$ cat src/rtl/rom_ctrl_msg_buf.sv
// Single-entry vld/rdy register stage carrying data and a last flag,
// with a synchronous clear that discards any held beat.
module rom_ctrl_msg_buf #(
  parameter int DataWidth = 32
) (
  input  logic                 clk_i,
  input  logic                 rst_i,
  input  logic                 clr_i,
  input  logic                 in_vld_i,
  input  logic [DataWidth-1:0] in_data_i,
  input  logic                 in_last_i,
  output logic                 in_rdy_o,
  output logic                 out_vld_o,
  output logic [DataWidth-1:0] out_data_o,
  output logic                 out_last_o,
  input  logic                 out_rdy_i
);

  logic                 vld_q, vld_d;
  logic [DataWidth-1:0] data_q, data_d;
  logic                 last_q, last_d;

  // Drain and refill in the same cycle keeps one beat per cycle.
  assign in_rdy_o = ~vld_q | out_rdy_i;

  // NOTE: every variable gets a default before any branch so no latch is inferred.
  always_comb begin
    vld_d  = vld_q;
    data_d = data_q;
    last_d = last_q;
    if (vld_q && out_rdy_i) begin
      vld_d = 1'b0;
    end
    if (in_vld_i && in_rdy_o) begin
      vld_d  = 1'b1;
      data_d = in_data_i;
      last_d = in_last_i;
    end
    if (clr_i) begin
      vld_d  = 1'b0;
      data_d = '0;
      last_d = 1'b0;
    end
  end

  // NOTE: sequential state uses non-blocking assignments only.
  always_ff @(posedge clk_i) begin
    if (rst_i) begin
      vld_q  <= 1'b0;
      data_q <= '0;
      last_q <= 1'b0;
    end else begin
      vld_q  <= vld_d;
      data_q <= data_d;
      last_q <= last_d;
    end
  end

  assign out_vld_o  = vld_q;
  assign out_data_o = data_q;
  assign out_last_o = last_q;

endmodule

$ cat config.mk
export PLATFORM = ihp-sg13g2
export DESIGN_NAME = rom_ctrl_msg_buf
export DESIGN_NICKNAME = d
export VERILOG_FILES = /design/src/rtl/rom_ctrl_msg_buf.sv
export SDC_FILE = /design/constraint.sdc
export NUM_CORES = 1
export LEC_CHECK = 0
export BUFFER_PORTS_ARGS = -buffer_cell sg13g2_buf_2
export CORE_MARGIN = 24
export CORE_UTILIZATION = 53
export DETAILED_ROUTE_END_ITERATION = 10
export HOLD_SLACK_MARGIN = 0.15
export MAX_ROUTING_LAYER = Metal4
export PLACE_DENSITY = 0.87
export REMOVE_ABC_BUFFERS = 1
export SYNTH_ARGS = -nofsm -noshare
export SYNTH_HDL_FRONTEND = slang
export SYNTH_SLANG_ARGS = --single-unit
$ cat constraint.sdc
create_clock -name clk_i -period 1.7 [get_ports clk_i]
set_input_delay 0.17 -clock clk_i [delete_from_list [all_inputs] [get_ports clk_i]]
set_output_delay 0.17 -clock clk_i [all_outputs]
set_load 0.02 [all_outputs]
==> reports/metrics.yaml, run 1 <==
outcome: "finished, final reports clean"
clkLatencyLatePin_ns: 0.22
hold_path.class: "input port to register"
synth_area_leader_cell: "dfrbpq_1"
htree_num_levels: 3
relSlewSlack_pct: 92.55
power_mw: 1.707
drt-initial-drc-count: 144
fmax_mhz: 775.6
antenna_left: 0
placementRows: 19
num_vias: 1692
syn_inst: 158
ir_worst_vdd_mv: 3.929
place.detailed.hpwl_mm: 5.642
clockRootBuffer: "buf_4"
whs_path_depth: 3
nWellTaps: 0
grt_max_degree: 9
post-route-min-period_ns: 1.289
syn_to_final_growth_pct: 49.66
critPathArrivalTime_ns: 1.12
coreArea_um2: 5309
via_per_inst: 5.354
dp_slack_ns: 0.5490
rsz0062_at_grt: "no"
metal3_length_mm: 3.262
leakage_nw: 92.51
ys_types: 15
grt_remaining_overflow: 0
ff2ff_path_depth: 6
nets: 350
worst_slew_pin_slew_ns: 0.1867
synthesis.area_um2: 2930
synthTopCellsByCount: "dfrbpq_1 (34), nand2_1 (33), nand4_1 (33), o21ai_1 (33), buf_1 (9)"
postCtsSetupRepairBufs: 0
post-synth-top-count-cell: "dfrbpq_1"
cts-buffers-inserted: 9
grt_usage_pct: 10.09
seq_area_frac_synth_pct: 56.84
setup_ws_ns: 0.4106
finalSetupViolCount: 0
cap_viol_max_count: 0
maxSlewViolCount: 0
worstSetupEndpointType: "primary output"
dieArea_um2: 14970
clock_path_buffers: 2
grt_first_pass_wirelength_mm: 11.47
yosys_warnings: 1
route.detailed.drc: 0
startpoint_type: "register"
synth.area.top_cells: "dfrbpq_1 (57%), nand4_1 (12%), o21ai_1 (10%)"
grt_pass1_vias: 1630
required_ns: 1.53
hold_viol: 0
io_buffer_count: 72
fill_cells: 198
wire_per_inst_um: 24.99
first_pass_iters: 4
ctsResizeCount: 0
cts_tree: "done"
antenna_found_initial: 0
metal2_length_mm: 4.314
crit_type: "register to primary output"
finClkSkew_ns: 0.004941
setup_tns_ns: 0
finalInstanceArea_um2: 4385
ys_ff_latch: 34
yosys.area.top_type_share_pct: 56.84
clk_pin_slew_ns: 0.04
syn_area_per_cell_um2: 18.55
drv_fanout: 0
gp_congestion: 0.6847
synth-main-ff-cell: "dfrbpq_1"
die_width_um: 122.4
path_max_fanout: 8
drt-total-wl_mm: 7.897
cts_sinks: 34
fp.dieH_um: 122.4
powerDensity_nw_per_um2: 389.1
wl_metal4_um: 320
fin_cells: 316
pin_count: 73
placedInstanceArea_um2: 3700
start_util_pct: 55.19
post-place-cells: 269
period_share_pct: 75.84
drive_gt1_share_pct: 26.58
antennaDiodeCount: 0
-- final timing paths --
kind	endpoint	slack, ns	startpoint
setup / recovery	in_rdy_o	0.41	out_vld_o
setup reg to reg	out_data_o[4]	0.60	out_vld_o
hold / removal	out_data_o[2]	0.18	in_data_i[2]
hold reg to reg	out_data_o[15]	0.29	out_data_o[15]
-- placed cells by master, fill, tap and decap left out, drive strengths merged --
| master | n |
|---|---|
| dfrbpq | 34 |
| nand4 | 33 |
| inv | 6 |
| o21ai | 33 |
| and2 | 2 |
| nor2 | 1 |
| dlygate4sd3 | 32 |
| nand2b | 2 |
| nand2 | 33 |
| tiehi | 34 |
| buf | 106 |
-- critical path, stage by stage (launching register included) --
cell	delay, ns
dfrbpq_1	0.19
nand2b_2	0.05
buf_1	0.15
buf_1	0.16
buf_1	0.19
buf_2	0.15
-- repair_timing --
action | 4_1_cts | 5_1_grt
endpoints found under the setup margin | 0 | 0
hold buffers | 32 | 0
endpoints found under the hold margin | 32 | 0
-- kinds of logic after synthesis --
logic type	after synthesis	synth area share [%]
compound gates	33	10.22
buf+inv	19	10.40
flops	34	56.84
other cells	1	0.2477
simple gates	71	22.29
-- sequential cells by signal, indices dropped and copies added, names as in the netlist --
| name | flops |
|---|---|
| out_data_o | 32 |
| out_last_o | 1 |
| out_vld_o | 1 |
-- through the flow --
step | utilization (%) | hold slack (ns)
CTS | 82.60 | 0.1629
global route | 82.60 | 0.1682
finish | 82.60 | 0.1759
floorplan | - | 0.2707
global placement | 69.69 | 0.2810
detailed placement | 69.69 | 0.2840
-- area by class of cell --
cell class	count	area, um2	share of cell area [%]
tie	34	246.8	5.627
clock buffer	9	130.6	2.979
clock inverter	6	32.66	0.7447
timing repair buffer	129	1357	30.95
multi-input combinational	104	952.6	21.72
sequential	34	1666	37.98
-- layer usage --
layer | vias to the layer above | share of wire (%) | track usage (%)
Metal4 | 0 | 4.1 | 0.2593
Metal3 | 61 | 41 | 10.20
Metal1 | 868 | - | -
Metal5 | - | 0 | -
Metal2 | 763 | 55 | 19.77
-- where the power goes --
group | internal (mW) | total (mW) | switching, mW
Clock | 0.204 | 0.402 | 0.197
Combinational | 0.0922 | 0.185 | 0.0925
Sequential | 1.11 | 1.12 | 0.00857
(Power assumes the default switching activity.)
==> run 2: changes to the inputs <==
ABC_AREA = 1   (was not set)
CORE_UTILIZATION = 51   (was 53)
PLACE_DENSITY = 0.81   (was 0.87)
clock period = 1.21 ns   (was 1.7 ns; I/O delays follow)
==> run 2 against run 1 <==
- power is 46% higher
- largest cell class unchanged
- synthesized cell count increased by 39%
- clock power up 38%
- non-clock buffer count fell by 35
- wire length is 9.7% lower
- highest routed layer unchanged
- count of clock-buffer cells in the layout did not move
==> reports/metrics.yaml, run 2 <==
pin_count: 73  # unchanged
path_cells: "dlygate4sd3_1 -> buf_2 -> nor2_2 -> dlygate4sd3_1 -> nand2_1 -> nor2b_2"  # was nand2b_2 -> buf_1 -> buf_1 -> buf_1 -> buf_2
final_common_cell: "buf_2"  # unchanged
ys_types: 16  # was 15
antennaDiodeCount: 0  # unchanged
ys_ff_latch: 34  # unchanged
worst_slew_pin_slew_ns: 0.2105  # was 0.1867 ns
via_per_inst: 4.397  # was 5.354
clkPwrFrac_pct: 22.3  # was 23.6%
antenna_left: 0  # unchanged
postCtsSetupRepairBufs: 0  # unchanged
power_frac_seq_pct: 63.7  # was 65.6%
antenna_found_initial: 0  # unchanged
leakage_nw: 151.0  # was 92.51 nW
worstSetupEndpointType: "register"  # was primary output
metal3_length_mm: 3.122  # was 3.262 mm
post-place-cells: 330  # was 269
hold_path.class: "input port to register"  # unchanged
ff2ff_path_depth: 6  # unchanged
drv_fanout: 0  # unchanged
hp-start: "in_data_i[0]"  # was in_data_i[2]
nWellTaps: 0  # unchanged
synthesis.area_um2: 3487  # was 2930 um2
route.detailed.drc: 0  # unchanged
critPathArrivalTime_ns: 1.26  # was 1.12 ns
rsz0062_at_grt: "no"  # unchanged
power_mw: 2.496  # was 1.707 mW
drt-initial-drc-count: 46  # was 144
slowest_delay_ns: 0.46  # was 0.19 ns
path_max_fanout: 5  # was 8
wire_per_inst_um: 20.49  # was 24.99 um
synth-compound-area-share_pct: 0.2601  # was 10.22%
grt_first_pass_wirelength_mm: 10.95  # was 11.47 mm
io_buffer_count: 72  # unchanged
metal2_length_mm: 3.994  # was 4.314 mm
maxSlewViolCount: 0  # unchanged
placementRows: 21  # was 19
start_util_pct: 53.21  # was 55.19%
first_pass_iters: 4  # unchanged
cp_common_cell: "dlygate4sd3_1"  # was buf_1
cts_tree: "done"  # unchanged
seq_area_frac_synth_pct: 47.76  # was 56.84%
synthMuxAreaShare_pct: 0  # unchanged
crit_type: "input port to register"  # was register to primary output
synth_area_leader_cell: "dfrbpq_1"  # unchanged
drive_gt1_share_pct: 42.82  # was 26.58%
yosys.area.top_type_share_pct: 47.76  # was 56.84%
post-route-min-period_ns: 1.157
gp_congestion: 0.6583  # was 0.6847
required_ns: 1.31  # was 1.53 ns
cts_sinks: 34  # unchanged
coreArea_um2: 6554  # was 5309 um2
min_delay_worst_endpoint: "out_data_o[0]"  # was out_data_o[2]
fmax_mhz: 864.7
regToRegStartpoint: "out_vld_o"  # unchanged
p_comb_share_pct: 14.0  # was 10.8%
fin_cells: 348  # was 316
grt_max_degree: 9  # unchanged
cts-buffers-inserted: 9  # unchanged
place.detailed.hpwl_mm: 5.989  # was 5.642 mm
yosys_warnings: 1  # unchanged
clk_pin_slew_ns: 0.04  # about the same
ir_worst_vdd_mv: 4.636  # was 3.929 mV
synth_comb_area_leader: "simple AND/OR/NAND/NOR gates"  # unchanged
r2r-end: "out_data_o[5]"  # was out_data_o[4]
p_int_mw: 2.054  # was 1.408 mW
cap_viol_max_count: 0  # unchanged
fp.dieH_um: 130.7  # was 122.4 um
outcome: "finished, final reports clean"  # unchanged
synth-main-ff-cell: "dfrbpq_1"  # unchanged
num_vias: 1530  # was 1692
synthTopCellsByCount: "dfrbpq_1 (34), inv_1 (34), nand2_1 (33), nand3_1 (33)"  # was dfrbpq_1 (34), nand2_1 (33), nand4_1 (33), o21ai_1 (33), buf_1 (9)
synth-xor-area-share_pct: 0  # unchanged
crit_slowest_cell: "dlygate4sd3_1"  # was dfrbpq_1
whs_path_depth: 5  # was 3
grt_pass1_vias: 1705  # was 1630
clkLatencyLatePin_ns: 0.22  # about the same
finalSetupViolCount: 0  # unchanged
p_switching_mw: 0.4411  # was 0.2984 mW
dieArea_um2: 17080  # was 14970 um2
crit_buf_inv: 3  # was 4
die_width_um: 130.7  # was 122.4 um
worstSetupStartpoint: "rst_i"  # was out_vld_o
startpoint_type: "input port"  # was register
synth_simple_gate_area_share_pct: 41.10  # was 22.29%
syn_inst: 220  # was 158
wl_metal4_um: 14  # was 320 um
whs_ns: 0.1633  # was 0.1759 ns
period_share_pct: 95.58
synth.area.top_cells: "dfrbpq_1 (48%), nand2b_2 (12%), nor2b_2 (11%)"  # was dfrbpq_1 (57%), nand4_1 (12%), o21ai_1 (10%)
htree_num_levels: 3  # unchanged
switching_share_pct: 17.67  # was 17.49%
clockRootBuffer: "buf_4"  # unchanged
finalInstanceArea_um2: 4576  # was 4385 um2
grt_remaining_overflow: 0  # unchanged
drt-total-wl_mm: 7.130  # was 7.897 mm
layout_common_cells: "buf_2 (77), inv_1 (40), dfrbpq_1 (34), tiehi (34)"  # was buf_2 (72), dfrbpq_1 (34), tiehi (34)
rrSetupSlack_ns: 0.31  # was 0.60 ns
finClkSkew_ns: 0.003986  # was 0.004941 ns
syn_area_per_cell_um2: 15.85  # was 18.55 um2
nets: 382  # was 350
syn_to_final_growth_pct: 31.22  # was 49.66%
grt_usage_pct: 8.010  # was 10.09%
placedInstanceArea_um2: 4364  # was 3700 um2
hold_viol: 0  # unchanged
powerDensity_nw_per_um2: 545.4  # was 389.1 nW/um2
relSlewSlack_pct: 91.60  # was 92.55%
largest_reg_flops: 32  # unchanged
path_delay_family: "buffers and inverters"  # unchanged
clock_path_buffers: 2  # unchanged
-- run 2: changes by cell type after synthesis, moves of 3 or more --
cell / delta
buf_1: -6
buf_16: -3
buf_2: +4
inv_1: +34
nand2b_1: +3
nand2b_2: +28
nand3_1: +33
nand4_1: -33
nor2b_1: +4
nor2b_2: +29
o21ai_1: -33
-- run 2: worst max-delay path by stage --
stage,endpoint,slack (ns),cells after the start
after floorplan,out_data_o[25],-0.12,4
after global placement,out_data_o[17],0.33,8
after detailed placement,out_data_o[5],0.31,8
after CTS,out_data_o[31],0.06,6
after global routing,out_data_o[5],0.009,6
final,out_data_o[31],0.05,6
-- run 2: what timing repair did --
action                    4_1_cts  5_1_grt
hold endpoints to repair        6        0
resized for setup               0        0
hold buffers                    3        0
-- run 2: stage by stage --
stage	setup TNS [ns]	util, %	setup slack [ns]
finish	0	69.82	0.05347
global route	0	69.82	0.008926
CTS	0	69.82	0.05703
detailed placement	0	66.58	0.3119
global placement	0	66.58	0.3260
floorplan	-3.743	-	-0.1173
-- run 2: area by class of cell --
class	count	area (um2)
clock buffers	9	130.6
flip-flops and latches	34	1666
inverters	35	192.3
fillers	332	1978
clock inverters	6	32.66
repair buffers	94	865.5
tie cells	34	246.8
multi-input cells	136	1442
-- run 2: kinds of logic (layout without fill, tap and decap cells) --
logic type             count (synthesis)  count (layout)
AND/OR/NAND/NOR                      135             135
buffers and inverters                 49             144
flip-flops                            34              34
other                                  1              34
AO/OA/AOI/OAI                          1               1
-- run 2: worst register-to-register path, stage by stage, from the launching register on --
cell	delay, ns
dfrbpq_1	0.19
nand2_2	0.05
buf_1	0.14
buf_1	0.20
nand3_1	0.12
nand2_1	0.06
nor2b_2	0.03
-- run 2: power groups by stage --
stage / Sequential [mW] / Clock, mW / Combinational (mW)
finish: 1.59 / 0.556 / 0.351
global route: 1.59 / 0.616 / 0.382
CTS: 1.59 / 0.573 / 0.352
detailed placement: 1.61 / 0 / 0.345
global placement: 1.61 / 0 / 0.338
floorplan: 1.63 / 0 / 0.193
-- run 2: metal layers --
layer | share of wire (%) | GRT usage, % | up-vias
Metal1 | - | - | 897
Metal2 | 56 | 14.38 | 627
Metal3 | 44 | 9.269 | 6
Metal4 | 0.20 | 0 | 0
Metal5 | 0 | - | -
